### src/rtl/bw_iodll_pkg.sv
// Shared types and defaults for the DDR master-DLL lock/tracking controller.
package bw_iodll_pkg;

  localparam int CODE_W_DEF   = 5;
  localparam int FILT_W_DEF   = 4;
  localparam int SETTLE_DEF   = 8;
  localparam int LOCK_CNT_DEF = 32;

  typedef enum logic [1:0] {
    SETTLING = 2'd0,
    ACQ      = 2'd1,
    LOCKED   = 2'd2,
    BYP      = 2'd3
  } dll_state_e;

  // Mid-scale delay code for a given code width (the power-up delay setting).
  function automatic int code_mid(input int w);
    return 1 << (w - 1);
  endfunction

  localparam logic [CODE_W_DEF-1:0] CODE_MID = CODE_W_DEF'(code_mid(CODE_W_DEF));

endpackage

### src/rtl/bw_iodll_lock_ctl_if.sv
// Phase-detector / delay-line signal bundle for the DDR DLL lock controller.
interface bw_iodll_lock_ctl_if #(
  parameter int CODE_W = 5
);
  logic              io_dll_bypass_l;
  logic [CODE_W-1:0] bypass_data;
  logic              pd_valid;
  logic              pd_up;
  logic [CODE_W-1:0] lpf_out;
  logic              iodll_lock;
  logic              overflow;
  logic              strobe;

  modport master (
    output io_dll_bypass_l, bypass_data, pd_valid, pd_up,
    input  lpf_out, iodll_lock, overflow, strobe
  );

  modport slave (
    input  io_dll_bypass_l, bypass_data, pd_valid, pd_up,
    output lpf_out, iodll_lock, overflow, strobe
  );
endinterface

### src/rtl/bw_iodll_lpf.sv
// Vote accumulator feeding a saturating delay-code counter with a sticky overflow flag.
module bw_iodll_lpf #(
  parameter int                CODE_W   = 5,
  parameter int                FILT_W   = 4,
  parameter logic [CODE_W-1:0] CODE_RST = '0
) (
  input  logic              clk,
  input  logic              rst,
  input  logic              vote_en,
  input  logic              vote_up,
  input  logic              acc_clr,
  input  logic              load_en,
  input  logic [CODE_W-1:0] load_val,
  output logic [CODE_W-1:0] code,
  output logic              step_up,
  output logic              step_dn,
  output logic              sat,
  output logic              overflow
);
  localparam logic signed [FILT_W-1:0] ACC_HI  = FILT_W'((1 << (FILT_W - 1)) - 1);
  localparam logic signed [FILT_W-1:0] ACC_LO  = FILT_W'(1 << (FILT_W - 1));
  localparam logic signed [FILT_W-1:0] ACC_ONE = FILT_W'(1);

  logic signed [FILT_W-1:0] acc_reg;
  logic signed [FILT_W-1:0] acc_next;
  logic [CODE_W-1:0]        code_reg;
  logic                     ovf_reg;
  logic                     at_max;
  logic                     at_min;

  // The accumulator is cleared on every threshold hit, so it never wraps.
  assign acc_next = vote_up ? (acc_reg + ACC_ONE) : (acc_reg - ACC_ONE);
  assign step_up  = vote_en &  vote_up & (acc_next == ACC_HI);
  assign step_dn  = vote_en & ~vote_up & (acc_next == ACC_LO);
  assign at_max   = &code_reg;
  assign at_min   = ~|code_reg;
  assign sat      = (step_up & at_max) | (step_dn & at_min);
  assign code     = code_reg;
  assign overflow = ovf_reg;

  always_ff @(posedge clk or posedge rst) begin
    if (rst) begin
      acc_reg  <= '0;
      code_reg <= CODE_RST;
      ovf_reg  <= 1'b0;
    end else begin
      if (load_en)
        code_reg <= load_val;
      else if (step_up && !at_max)
        code_reg <= code_reg + 1'b1;
      else if (step_dn && !at_min)
        code_reg <= code_reg - 1'b1;

      if (sat)
        ovf_reg <= 1'b1;

      if (acc_clr || step_up || step_dn)
        acc_reg <= '0;
      else if (vote_en)
        acc_reg <= acc_next;
    end
  end
endmodule

### src/rtl/bw_iodll_lock_ctl.sv
// Master DDR DLL lock controller: settle/lock FSM, bypass mux and strobe around the code filter.
module bw_iodll_lock_ctl
  import bw_iodll_pkg::*;
#(
  parameter int CODE_W   = CODE_W_DEF,
  parameter int FILT_W   = FILT_W_DEF,
  parameter int SETTLE   = SETTLE_DEF,
  parameter int LOCK_CNT = LOCK_CNT_DEF
) (
  input  logic               ddr_clk_in,
  input  logic               io_dll_reset,
  bw_iodll_lock_ctl_if.slave dll
);
  localparam int                SETTLE_W = $clog2(SETTLE + 1);
  localparam int                LOCK_W   = $clog2(LOCK_CNT + 1);
  localparam logic [CODE_W-1:0] MID      = CODE_W'(code_mid(CODE_W));

  dll_state_e        state_reg;
  dll_state_e        ret_reg;
  logic [SETTLE_W-1:0] settle_reg;
  logic [LOCK_W-1:0]   lock_cnt_reg;
  logic              lock_reg;
  logic              strobe_reg;
  logic              last_dir_vld_reg;
  logic              last_dir_reg;

  logic              bypass;
  logic              tracking;
  logic              vote_en;
  logic              step_up;
  logic              step_dn;
  logic              step;
  logic              sat;
  logic [CODE_W-1:0] code;

  assign bypass   = ~dll.io_dll_bypass_l;
  assign tracking = (state_reg == ACQ) || (state_reg == LOCKED);
  assign vote_en  = tracking & dll.pd_valid & ~bypass;
  assign step     = step_up | step_dn;

  bw_iodll_lpf #(
    .CODE_W   (CODE_W),
    .FILT_W   (FILT_W),
    .CODE_RST (MID)
  ) u_lpf (
    .clk      (ddr_clk_in),
    .rst      (io_dll_reset),
    .vote_en  (vote_en),
    .vote_up  (dll.pd_up),
    .acc_clr  (bypass),
    .load_en  (bypass),
    .load_val (dll.bypass_data),
    .code     (code),
    .step_up  (step_up),
    .step_dn  (step_dn),
    .sat      (sat),
    .overflow (dll.overflow)
  );

  assign dll.lpf_out    = code;
  assign dll.iodll_lock = lock_reg;
  assign dll.strobe     = strobe_reg;

  always_ff @(posedge ddr_clk_in or posedge io_dll_reset) begin
    if (io_dll_reset) begin
      state_reg        <= SETTLING;
      ret_reg          <= ACQ;
      settle_reg       <= SETTLE_W'(SETTLE);
      lock_cnt_reg     <= '0;
      lock_reg         <= 1'b0;
      strobe_reg       <= 1'b0;
      last_dir_vld_reg <= 1'b0;
      last_dir_reg     <= 1'b0;
    end else begin
      // A saturated step leaves the code untouched, so it raises no strobe.
      strobe_reg <= step & ~sat;
      if (bypass) begin
        state_reg    <= BYP;
        lock_reg     <= 1'b0;
        lock_cnt_reg <= '0;
        strobe_reg   <= (dll.bypass_data != code);
      end else begin
        case (state_reg)
          BYP: begin
            state_reg  <= SETTLING;
            ret_reg    <= ACQ;
            settle_reg <= SETTLE_W'(SETTLE);
          end
          SETTLING: begin
            if (settle_reg <= SETTLE_W'(1)) begin
              state_reg  <= ret_reg;
              settle_reg <= '0;
            end else begin
              settle_reg <= settle_reg - 1'b1;
            end
          end
          ACQ: begin
            if (step) begin
              state_reg    <= SETTLING;
              ret_reg      <= ACQ;
              settle_reg   <= SETTLE_W'(SETTLE);
              lock_cnt_reg <= '0;
            end else if (dll.pd_valid) begin
              if (lock_cnt_reg == LOCK_W'(LOCK_CNT - 1)) begin
                state_reg        <= LOCKED;
                lock_reg         <= 1'b1;
                last_dir_vld_reg <= 1'b0;
                lock_cnt_reg     <= LOCK_W'(LOCK_CNT);
              end else if (lock_cnt_reg < LOCK_W'(LOCK_CNT)) begin
                lock_cnt_reg <= lock_cnt_reg + 1'b1;
              end
            end
          end
          LOCKED: begin
            if (step) begin
              state_reg    <= SETTLING;
              settle_reg   <= SETTLE_W'(SETTLE);
              lock_cnt_reg <= '0;
              // Two steps in a row the same way means the loop has walked off; drop lock.
              if (last_dir_vld_reg && (last_dir_reg == step_up)) begin
                lock_reg         <= 1'b0;
                ret_reg          <= ACQ;
                last_dir_vld_reg <= 1'b0;
              end else begin
                ret_reg          <= LOCKED;
                last_dir_vld_reg <= 1'b1;
                last_dir_reg     <= step_up;
              end
            end
          end
          default: state_reg <= SETTLING;
        endcase
      end
    end
  end
endmodule

### src/flat_wrapper.sv
// flat-port wrapper written by rule: the top's interface ports become plain ports
module bw_iodll_lock_ctl_flat import bw_iodll_pkg::*;
#(
  parameter int CODE_W   = CODE_W_DEF,
  parameter int FILT_W   = FILT_W_DEF,
  parameter int SETTLE   = SETTLE_DEF,
  parameter int LOCK_CNT = LOCK_CNT_DEF
)
  (ddr_clk_in, io_dll_reset, dll_io_dll_bypass_l, dll_bypass_data, dll_pd_valid, dll_pd_up, dll_lpf_out, dll_iodll_lock, dll_overflow, dll_strobe);
  bw_iodll_lock_ctl_if #(.CODE_W(CODE_W)) dll_i ();
  input  logic ddr_clk_in;
  input  logic io_dll_reset;
  input wire logic [$bits(dll_i.io_dll_bypass_l)-1:0] dll_io_dll_bypass_l;
  input wire logic [$bits(dll_i.bypass_data)-1:0] dll_bypass_data;
  input wire logic [$bits(dll_i.pd_valid)-1:0] dll_pd_valid;
  input wire logic [$bits(dll_i.pd_up)-1:0] dll_pd_up;
  output wire logic [$bits(dll_i.lpf_out)-1:0] dll_lpf_out;
  output wire logic [$bits(dll_i.iodll_lock)-1:0] dll_iodll_lock;
  output wire logic [$bits(dll_i.overflow)-1:0] dll_overflow;
  output wire logic [$bits(dll_i.strobe)-1:0] dll_strobe;
  assign dll_i.io_dll_bypass_l = dll_io_dll_bypass_l;
  assign dll_i.bypass_data = dll_bypass_data;
  assign dll_i.pd_valid = dll_pd_valid;
  assign dll_i.pd_up = dll_pd_up;
  assign dll_lpf_out = dll_i.lpf_out;
  assign dll_iodll_lock = dll_i.iodll_lock;
  assign dll_overflow = dll_i.overflow;
  assign dll_strobe = dll_i.strobe;
  bw_iodll_lock_ctl #(.CODE_W(CODE_W), .FILT_W(FILT_W), .SETTLE(SETTLE), .LOCK_CNT(LOCK_CNT)) u_core (.ddr_clk_in(ddr_clk_in), .io_dll_reset(io_dll_reset), .dll(dll_i));
endmodule
### config.mk
export PLATFORM = ihp-sg13g2
export DESIGN_NAME = bw_iodll_lock_ctl_flat
export DESIGN_NICKNAME = d
export VERILOG_FILES = /design/src/rtl/bw_iodll_pkg.sv /design/src/rtl/bw_iodll_lock_ctl_if.sv /design/src/rtl/bw_iodll_lpf.sv /design/src/rtl/bw_iodll_lock_ctl.sv /design/src/flat_wrapper.sv
export SDC_FILE = /design/constraint.sdc
export NUM_CORES = 1
export LEC_CHECK = 0
export BUFFER_PORTS_ARGS = -buffer_cell sg13g2_buf_2
export CORE_MARGIN = 17
export CORE_UTILIZATION = 64
export CTS_CLUSTER_DIAMETER = 30
export DETAILED_ROUTE_END_ITERATION = 8
export PLACE_DENSITY_LB_ADDON = 0.2
export REMOVE_ABC_BUFFERS = 1
export SYNTH_ARGS = -nofsm -noshare
export SYNTH_HDL_FRONTEND = slang
export SYNTH_SLANG_ARGS = --single-unit
### constraint.sdc
create_clock -name ddr_clk_in -period 2.8 [get_ports ddr_clk_in]
set_input_delay 0.56 -clock ddr_clk_in [delete_from_list [all_inputs] [get_ports ddr_clk_in]]
set_output_delay 0.56 -clock ddr_clk_in [all_outputs]
set_load 0.01 [all_outputs]
# [Yosys cells after proc, flatten, opt, wreduce, memory -nomap -nowiden]
# Index checks and enable logic that the tools add are counted.
[classes] n_addsub=6 n_eq_ne=25 n_reduce_logical=22 n_bitwise=15 mux=41 magnitude_cmp=2
[op_table] op="6-bit two-way mux" count=6
[op_table] op="4-bit two-way mux" count=5
[op_table] op="2-bit two-way mux" count=9
[op_table] op="4-bit AND reduction" count=4
[op_table] op="5-bit two-way mux" count=3
[op_table] op="1-bit two-way mux" count=12
[op_table] op="3-bit inequality test (second input constant)" count=4
[op_table] op="4-bit case mux with 3 select lines" count=1
[op_table] op="6-bit case mux with 2 select lines" count=1
[op_table] op="6-bit AND reduction" count=2
[op_table] op="1-bit bitwise AND" count=9
[op_table] op="4-bit equality test (second input constant)" count=2
[op_table] op="4-bit by 3-bit inequality test with 1-bit output (second input constant)" count=2
[op_table] op="2-bit case mux with 4 select lines" count=1
[op_table] op="6-bit by 1-bit adder with 6-bit output (second input constant)" count=1
[op_table] op="6-bit by 5-bit equality test with 1-bit output (second input constant)" count=1
[op_table] op="6-bit less-than comparator (second input constant)" count=1
[op_table] op="2-bit by 1-bit inequality test with 1-bit output (second input constant)" count=3
[op_table] op="2-bit inequality test (second input constant)" count=3
[op_table] op="3-bit by 1-bit inequality test with 1-bit output (second input constant)" count=2
[op_table] op="3-bit by 2-bit inequality test with 1-bit output (second input constant)" count=2
[op_table] op="2-bit case mux with 3 select lines" count=1
[op_table] op="5-bit by 1-bit adder with 5-bit output (second input constant)" count=1
[op_table] op="5-bit by 4-bit inequality test with 1-bit output (second input constant)" count=1
[op_table] op="other kinds (22)" count=34
[totals] output_inout_bits=8 word_cells=122 reg_bits=28

# [Depth between registers and ports, before layout]
# Gate-level depths: netlist of the first run.
[logic_depth] word_depth=12 ltp_mapped=8 depth_no_buf=6

# [Hierarchy]
# From an unflattened synthesis of the first run, not the netlist that was laid out.
[hier_totals] cells_unflattened=225 area_unflattened_um2=3388.9
[by_module_without_submodules] mod="bw_iodll_lock_ctl" area_each_um2=2064.5 instances=1 cells_per_inst=135
[by_module_without_submodules] mod="bw_iodll_lpf" area_each_um2=1324.4 instances=1 cells_per_inst=90

# [Worst setup path after synthesis of the first run]
# No wires, ideal clock.
[synth_path] path_type="input -> register" from="input port dll_pd_valid" to="register u_core.u_lpf.code_reg[2], in the netlist u_core.u_lpf.code[2]" slack_ns=1.232 arrival_time_ns=1.439 t_required_ns=2.672 path_stages=6 setup_ns=0.128 path_cell_list="nand2_1 nor4_2 mux2_1 nor3_1 xnor2_1 a21oi_1"
[synth_via] elab_chain_len=7
[synth_lines] item="from (decl)" line="flat_wrapper.sv:15" text="input wire logic [$bits(dll_i.pd_valid)-1:0] dll_pd_valid;"
[synth_lines] item="1-bit bitwise AND * (2 in series)" line="bw_iodll_lock_ctl.sv:38" text="assign vote_en = tracking & dll.pd_valid & ~bypass;"
[synth_lines] item="1-bit bitwise AND (2 in series)" line="bw_iodll_lpf.sv:33" text="assign step_up = vote_en & vote_up & (acc_next == ACC_HI);"
[synth_lines] item="1-bit logical AND" line="bw_iodll_lpf.sv:49" text="else if (step_up && !at_max)"
[synth_lines] item="5-bit two-way mux" line="bw_iodll_lpf.sv:49"
[synth_lines] item="5-bit two-way mux" line="bw_iodll_lpf.sv:47" text="if (load_en)"
[synth_lines] item="to (signal assigned)" line="bw_iodll_lpf.sv:48" text="code_reg <= load_val;"
[synth_lines] item="to (signal assigned)" line="bw_iodll_lpf.sv:50" text="code_reg <= code_reg + 1'b1;"
[synth_lines] item="to (signal assigned)" line="bw_iodll_lpf.sv:52" text="code_reg <= code_reg - 1'b1;"
[synth_lines] item="to (decl)" line="bw_iodll_lpf.sv:26" text="logic [CODE_W-1:0] code_reg;"
# Every way passes the cells marked *; elsewhere a longest branch is shown, timed or not.
# A chain may end at the register's enable or synchronous reset.

# [Final worst setup path of the first run]
# Ends and elaborated chain as after synthesis.

==> flow_summary.toml, run 1 <==
[run_status]
status = "finished, final reports clean"

[timing]
fin_tns_setup_ns = 0
tightest_slew_ns = 0.322
fmax_mhz = 622
fin_crit_sh_pct = 57.4
finClkSkew_ns = 0.00123
slew_viol_final = 0
slew_headroom_pct = 87.2
period_minus_slack_ns = 1.61
hold_ws_ns = 0.293
drv_fanout = 0
finalHoldViolCount = 0
rsz0062_at_grt = "false"
setup_viol = 0

[synthesis]
synthDistinctLibCells = 31
synth.most_common_cell = "dfrbpq_1"
yosysWarnings = 1
synth_area_um2 = 3200
synthFlopType = "dfrbpq_1"
synth_cells = 211
synthTopCellsByArea = "dfrbpq_1 (43%), o21ai_1 (6.5%), a21oi_1 (4.5%)"
synth_top_area_share_pct = 42.8
ys_seq_area_share_pct = 42.8
yosysTopAreaCell = "dfrbpq_1"
synth_seq_cells = 28
synth_common_cells = "dfrbpq_1 (28), o21ai_1 (23), nand2_1 (17), a21oi_1 (16), nor2_1 (13)"
syn_avg_cell_area_um2 = 15.2

[worst_setup_path]
crit_slowest_cell = "nor4_2"
timing.critical_path.from = "dll_pd_valid"
startpoint_type = "input pin"
r2r_setup_slack_ns = 1.33
criticalPathCategory = "in2reg"
endpoint_kind = "register"
crit_fanout = 7
cp.required_ns = 2.88
worstRegToRegCells = 6
crit_arrival_ns = 1.69
crit_chain = "buf_2 > nand2_1 > nor4_2 > mux2_1 > nor3_1 > xnor2_1 > a21oi_1"
critPathBufInv = 1
r2r_start = "u_core.state_reg[0]"
critical-path-top-delay-family = "simple AND/OR/NAND/NOR gates"
r2r-end = "u_core.u_lpf.code[2]"
slowest_delay_ns = 0.33

[job]
cap_violations = 0

[power_and_ir_drop]
worst_ir_drop_vdd_mv = 2.88
powerDensity_nw_per_um2 = 323
p_leak_uw = 0.0987

[grt]
grt-ovfl-total = 0
grt_pass1_vias = 1614
grt_max_degree = 9
antenna_found_initial = 0
track_usage_pct = 7.47
grt_pass1_wl_mm = 9.24

[floorplan]
core.rowCount = 18
tap-cell-count = 0
core-area_um2 = 4770
die_y_um = 105
die_w_um = 105
start_util_pct = 67.2
io_pins = 18
dieArea_um2 = 11000

[min_path]
hold_start = "u_core.u_lpf.overflow"
hp-class = "reg2reg"
hold_depth = 1
hold_path_end = "u_core.u_lpf.overflow"

[route]
wl_metal4_um = 296
drc = 0
wl_mm = 5.52
drt_iter0_drc = 133
highest_layer = "Metal4"
ant_nets = 0
viasPerCell = 7.02
wl_metal2_mm = 2.92
wl_per_cell_um = 23.4
wl_metal3_mm = 2.30
num_vias = 1656
firstDrtPassIters = 4

[cts]
cts_tree = "done"
clock_sinks = 28
cts.htree.levels = 2
cts_hold_buf = 0
root_buffer = "buf_4"
insertion_delay_ns = 0.20
clk_pin_slew_ns = 0.05
cts.path.max_buffers = 2
cts_resized = 0
cts_setup_buffers = 0
cts_buffers = 5

[place]
port_buffers = 17
placedCellCount = 231
place_congestion = 0.463
hpwl_mm = 4.21

[final_layout]
drive_above_1_share_pct = 11.0
final_cells = 236
largest_register_ffs = 6
layout.nets = 248
n_antenna_cell = 0
area_growth_pct = 6.91
## final cells by class
| type | instances | area (um^2) |
|---|---|---|
| Multi-Input combinational cell | 168 | 1710 |
| Sequential cell | 28 | 1370 |
| Fill cell | 241 | 1340 |
| Timing Repair Buffer | 26 | 220 |
| Clock buffer | 5 | 72.6 |
| Inverter | 9 | 49.0 |
## per-stage QoR
stage / total power (uW) / cell area [um^2] / utilization (%) / worst slack [ns]
floorplan: 874 / 3130 / - / 1.24
global placement: 934 / 3350 / 70.3 / 1.03
detailed placement: 952 / 3350 / 70.3 / 1.02
CTS: 1100 / 3420 / 71.8 / 1.21
global route: 1160 / 3420 / 71.8 / 1.11
finish: 1100 / 3420 / 71.8 / 1.19
## layer usage
layer,track usage [%],up-vias
Metal1,-,813
Metal2,20.0,779
Metal3,11.1,64
Metal4,0,0
Metal5,0,-
## worst max path at each step
stage / depth (start not counted) / slack, ns / end
3_3_place_gp: 7 / 1.03 / u_core.u_lpf.code[2]
6_report: 7 / 1.19 / u_core.u_lpf.code[2]
4_1_cts: 7 / 1.21 / u_core.u_lpf.code[2]
3_5_place_dp: 7 / 1.02 / u_core.u_lpf.code[2]
5_1_grt: 7 / 1.11 / u_core.settle_reg[2]
2_1_floorplan: 6 / 1.24 / u_core.u_lpf.code[2]
## power by group
| part | internal (uW) | total, uW | switching (uW) |
|---|---|---|---|
| registers | 625 | 673 | 48.3 |
| logic | 113 | 281 | 168 |
| clock network | 66.2 | 150 | 83.5 |
| total | 804 | 1100 | 300 |
## placed cells by master, fill, tap and decap left out
master	Yosys	routed
or2_1	8	8
nor3_2	1	1
nand2b_1	11	11
nand2_1	17	17
a21o_1	10	10
nor2_2	1	1
nand4_1	3	3
nand3_1	8	8
dfrbpq_1	28	28
nor2_1	13	13
buf_1	2	9
mux2_1	7	7
and3_1	1	1
buf_4	1	5
xnor2_1	7	7
and2_2	1	1
a21oi_1	16	16
nand3b_1	3	3
inv_1	9	9
nor2b_1	6	6
nor4_2	1	1
xor2_1	5	5
o21ai_1	23	23
a221oi_1	3	3
and2_1	5	5
nor3_1	10	10
nor4_1	1	1
or3_1	1	1
a22oi_1	6	6
buf_2	2	17
## cells by family (layout without fill, tap and decap cells)
kind of cell    after synthesis  in the layout  synth area share, %
flops                        28             28                 42.8
buf+inv                      15             40                 3.74
compound gates               58             58                 18.4
xor+xnor                     12             12                 5.44
mux                           7              7                 3.97
simple gates                 91             91                 25.6
Power figures use the tool's default switching activity.
==> inputs of run 2 (changes only) <==
CORE_UTILIZATION = 59   (was 64)
clock period = 1.5 ns   (was 2.8 ns; I/O delays follow)
==> run 2 against run 1 <==
- sequential power increased by 87%
- via count decreased by 3.6%
- clock skew increased by 0.0048 ns
- critical path depth decreased by 1
- critical path type is now reg2reg
- utilization decreased by 1.8 points
==> flow_summary.toml, run 2 (synthesis gave the netlist of run 1 again) <==
[floorplan]
core.rowCount = 18
start_util_pct = 64.5
die_y_um = 108
dieArea_um2 = 11600
tap-cell-count = 0
io_pins = 18
die_w_um = 108
core-area_um2 = 4960

[grt]
antenna_found_initial = 0
grt_pass1_vias = 1576
track_usage_pct = 7.34
grt_pass1_wl_mm = 9.44
grt-ovfl-total = 0
grt_max_degree = 9

[route]
drt_iter0_drc = 67
ant_nets = 0
wl_mm = 5.60
drc = 0
firstDrtPassIters = 4
num_vias = 1597
wl_per_cell_um = 23.0
viasPerCell = 6.57

[cts]
cts_buffers = 5
clk_pin_slew_ns = 0.05
cts_resized = 0
cts_hold_buf = 0
cts_setup_buffers = 0
insertion_delay_ns = 0.20
cts.path.max_buffers = 2
cts.htree.levels = 2
root_buffer = "buf_4"
clock_sinks = 28
cts_tree = "done"

[worst_setup_path]
crit_top_cell = "a21o_1"
crit_slowest_cell = "dfrbpq_1"
crit_chain = "and3_1 > a22oi_1 > a21oi_1 > o21ai_1 > a21o_1 > a21o_1"
crit_fanout = 7
cp.required_ns = 1.58
critPathBufInv = 0
endpoint_kind = "register"
critical-path-top-delay-family = "compound AO/OA/AOI/OAI gates"
slowest_delay_ns = 0.24
criticalPathCategory = "reg2reg"
startpoint_type = "register"
crit_arrival_ns = 1.44

[power_and_ir_drop]
worst_ir_drop_vdd_mv = 8.02
p_leak_uw = 0.109
powerDensity_nw_per_um2 = 592

[final_layout]
largest_register_ffs = 6
multi_input_area_um2 = 1710
layout.nets = 255
fillCellCount = 242
drive_above_1_share_pct = 10.7
area_growth_pct = 8.50
final_cells = 243
mostFrequentLayoutCells = "dfrbpq_1 (28), o21ai_1 (23), nand2_1 (17), buf_2 (17)"
final_common_cell = "dfrbpq_1"
n_antenna_cell = 0
regArea_um2 = 1370

[timing]
finalHoldViolCount = 0
rsz0062_at_grt = "false"
drv_fanout = 0
fin_crit_sh_pct = 90.6
fin_tns_setup_ns = 0
slew_headroom_pct = 88.9
layout_setup_ws_ns = 0.141
period_minus_slack_ns = 1.36
finClkSkew_ns = 0.00603
tightest_slew_ns = 0.279
setup_viol = 0
hold_ws_ns = 0.285
fmax_mhz = 736
slew_viol_final = 0

[place]
port_buffers = 17
place_congestion = 0.486
hpwl_mm = 4.34
dp_slack_ns = 0.0480
placedCellCount = 238

[min_path]
hp-class = "reg2reg"

[run_status]
status = "finished, final reports clean"

[job]
cap_violations = 0
run 2: cell types whose count changed in the layout (fill, tap and decap cells not counted):
cell / delta
buf_1: +7
run 2: per-stage QoR:
step           total power (uW)  utilization (%)  area (um^2)
2_1_floorplan              1630                -         3130
3_3_place_gp               1760             68.5         3400
3_5_place_dp               1780             68.5         3400
4_1_cts                    2060             70.0         3470
5_1_grt                    2150             70.0         3470
6_report                   2060             70.0         3470
run 2: layout make-up:
cell class,instances,area share [%]
inverter,9,1.41
multi-input combinational,168,49.2
timing repair buffer,33,7.78
sequential,28,39.5
clock buffer,5,2.09
run 2: per-layer routing:
layer,share of wire (%),routed length [um],vias up,track usage (%)
Metal1,-,-,826,-
Metal2,55,3090,727,19.7
Metal3,41,2310,44,10.6
Metal4,3.5,195,0,0.127
Metal5,0,0,-,0
run 2: path summary, 6_finish.rpt:
path                                    startpoint                     end  slack [ns]  cells past startpoint
max                        u_core.u_lpf.acc_reg[1]  u_core.lock_cnt_reg[4]        0.14                      6
min                          u_core.u_lpf.overflow   u_core.u_lpf.overflow        0.28                      1
max reg2reg                u_core.u_lpf.acc_reg[1]  u_core.lock_cnt_reg[4]        0.14                      6
min reg2reg                  u_core.u_lpf.overflow   u_core.u_lpf.overflow        0.28                      1
max in group asynchronous             io_dll_reset       u_core.dll.strobe        0.76                      3
min in group asynchronous             io_dll_reset    u_core.u_lpf.code[0]        0.43                      2
run 2: where the power goes:
group          switching [uW]  total (uW)  internal [uW]
clock network             154         278            124
registers                89.4        1260           1170
logic                     299         521            222
==> inputs of run 3 (changes only) <==
GPL_TIMING_DRIVEN = 0   (was default)
SLEW_MARGIN = 20   (was default)
==> run 3 against run 2 <==
- total power rose by 1.7%
- cell count rose by 3.7%
- critical path depth rose by 3
- flip-flop and latch count did not move
- die area did not move
- worst hold slack improved by 0.0049 ns
- wire length rose by 3.3%
- register-to-register slack got worse by 0.04 ns
- combinational power rose by 7.3%
- sequential power barely moved
- largest power group unchanged
- highest routed layer unchanged
==> flow_summary.toml, run 3 (synthesis gave the netlist of run 1 again) <==
[run_status]
status = "finished, final reports clean"

[grt]
track_usage_pct = 7.37
grt_max_degree = 9
grt-ovfl-total = 0
grt_pass1_vias = 1630
grt_pass1_wl_mm = 9.50
antenna_found_initial = 0

[floorplan]
start_util_pct = 64.5
io_pins = 18
die_y_um = 108
core-area_um2 = 4960
die_w_um = 108
tap-cell-count = 0
dieArea_um2 = 11600
core.rowCount = 18

[timing]
slew_viol_final = 0
fmax_mhz = 704
layout_setup_ws_ns = 0.0799
fin_crit_sh_pct = 94.7
slew_headroom_pct = 89.1
period_minus_slack_ns = 1.42
tightest_slew_ns = 0.274
finClkSkew_ns = 0.00400
setup_viol = 0
drv_fanout = 0
finalHoldViolCount = 0

[min_path]
hp-class = "in2reg"
hold_path_end = "u_core.u_lpf.code[3]"
hold_start = "dll_bypass_data[3]"
hold_depth = 3

[final_layout]
final_common_cell = "dfrbpq_1"
fillCellCount = 247
post-route-util_pct = 71.6
layout.nets = 264
mostFrequentLayoutCells = "dfrbpq_1 (28), o21ai_1 (23), buf_1 (22), buf_2 (19)"
multi_input_area_um2 = 1710
drive_above_1_share_pct = 11.9
regArea_um2 = 1370
area_growth_pct = 11.0
largest_register_ffs = 6
n_antenna_cell = 0

[worst_setup_path]
cp.required_ns = 1.57
crit_fanout = 8
crit_slowest_cell = "nor4_2"
crit_arrival_ns = 1.50
critical-path-top-delay-family = "simple AND/OR/NAND/NOR gates"
endpoint_kind = "register"
r2r_start = "u_core.u_lpf.acc_reg[1]"
r2r-end = "u_core.lock_cnt_reg[3]"
startpoint_type = "input pin"
crit_chain = "buf_2 > buf_1 > buf_2 > nand2_2 > nor4_2 > mux2_1 > nor3_1 > xnor2_1 > a21oi_1"
critPathBufInv = 3
crit_top_cell = "buf_2"
r2r_setup_slack_ns = 0.10
criticalPathCategory = "in2reg"
worstRegToRegCells = 7
slowest_delay_ns = 0.22

[cts]
insertion_delay_ns = 0.20
clock_sinks = 28
cts_tree = "done"
cts_buffers = 5
clk_pin_slew_ns = 0.05
root_buffer = "buf_4"
cts.path.max_buffers = 2
cts.htree.levels = 2

[place]
port_buffers = 17
dp_slack_ns = -0.388
place_congestion = 0.489
hpwl_mm = 4.34

[job]
cap_violations = 0

[route]
num_vias = 1704
firstDrtPassIters = 4
wl_mm = 5.78
wl_per_cell_um = 22.9
ant_nets = 0
drc = 0
drt_iter0_drc = 102
viasPerCell = 6.76

[power_and_ir_drop]
intPower_uw = 1530
worst_ir_drop_vdd_mv = 11.9
powerDensity_nw_per_um2 = 588
p_sw_uw = 558
p_sw_share_pct = 26.7
pwr-share-clk_pct = 13.2
p_leak_uw = 0.103
combinationalPowerShare_pct = 26.7
p_seq_share_pct = 60.1
-- run 3: cell count changes in the layout (fill, tap and decap cells not counted), sizes merged --
cell  before  now
buf       38   47
-- run 3: area by class of cell --
cell class / count / area share, %
multi-input cells: 168 / 48.2
repair buffers: 42 / 9.75
flip-flops and latches: 28 / 38.6
inverters: 9 / 1.38
clock buffers: 5 / 2.04
-- run 3: timing repair --
item	CTS	global route
gates resized for setup	1	2
cloned	0	0
pin swaps	1	4
endpoints found under the setup margin	3	14
setup buffers	1	12
hold buffers	0	0
-- run 3: worst max path at each step --
| stage | startpoint | endpoint | slack, ns | cells past startpoint |
|---|---|---|---|---|
| 2_1_floorplan | dll_pd_valid | u_core.u_lpf.code[2] | 0.20 | 6 |
| 3_3_place_gp | dll_io_dll_bypass_l | u_core.u_lpf.code[2] | -0.22 | 7 |
| 3_5_place_dp | dll_io_dll_bypass_l | u_core.u_lpf.code[3] | -0.39 | 9 |
| 4_1_cts | dll_io_dll_bypass_l | u_core.u_lpf.code[3] | 0.01 | 9 |
| 5_1_grt | dll_io_dll_bypass_l | u_core.u_lpf.code[3] | -0.02 | 9 |
| 6_report | dll_io_dll_bypass_l | u_core.u_lpf.code[3] | 0.08 | 9 |
-- run 3: power by group through the flow --
stage	Clock, uW	Sequential (uW)	Combinational (uW)
after global routing	306	1270	616
after CTS	283	1260	509
after floorplan	0	1260	372
after global placement	0	1270	459
after detailed placement	0	1270	505
final	275	1260	559
-- run 3: worst min-delay path, delay by kind of cell --
| kind | cells | cell delay [ns] |
|---|---|---|
| AOI/OAI and AO/OA | 1 | 0.03 |
| and+or+nand+nor | 1 | 0.05 |
| buffers and inverters | 1 | 0.06 |
-- run 3: per-layer routing --
layer | wire length [um] | up-vias | part of all wire (%) | GRT usage, %
Metal1 | - | 840 | - | -
Metal2 | 2850 | 764 | 49 | 19.7
Metal3 | 2390 | 100 | 41 | 10.6
Metal4 | 540 | 0 | 9.3 | 0.381
Metal5 | 0 | - | 0 | 0
-- run 3: metrics by stage --
stage	setup TNS [ns]	hold slack, ns	area [um^2]	std cells	total power, uW
after global routing	-0.0414	0.291	3550	252	2190
after global placement	-0.511	0.272	3290	222	1730
final	0	0.290	3550	252	2090
after detailed placement	-1.79	0.290	3370	234	1770
after CTS	0	0.283	3460	240	2050
after floorplan	0	0.266	3130	205	1630
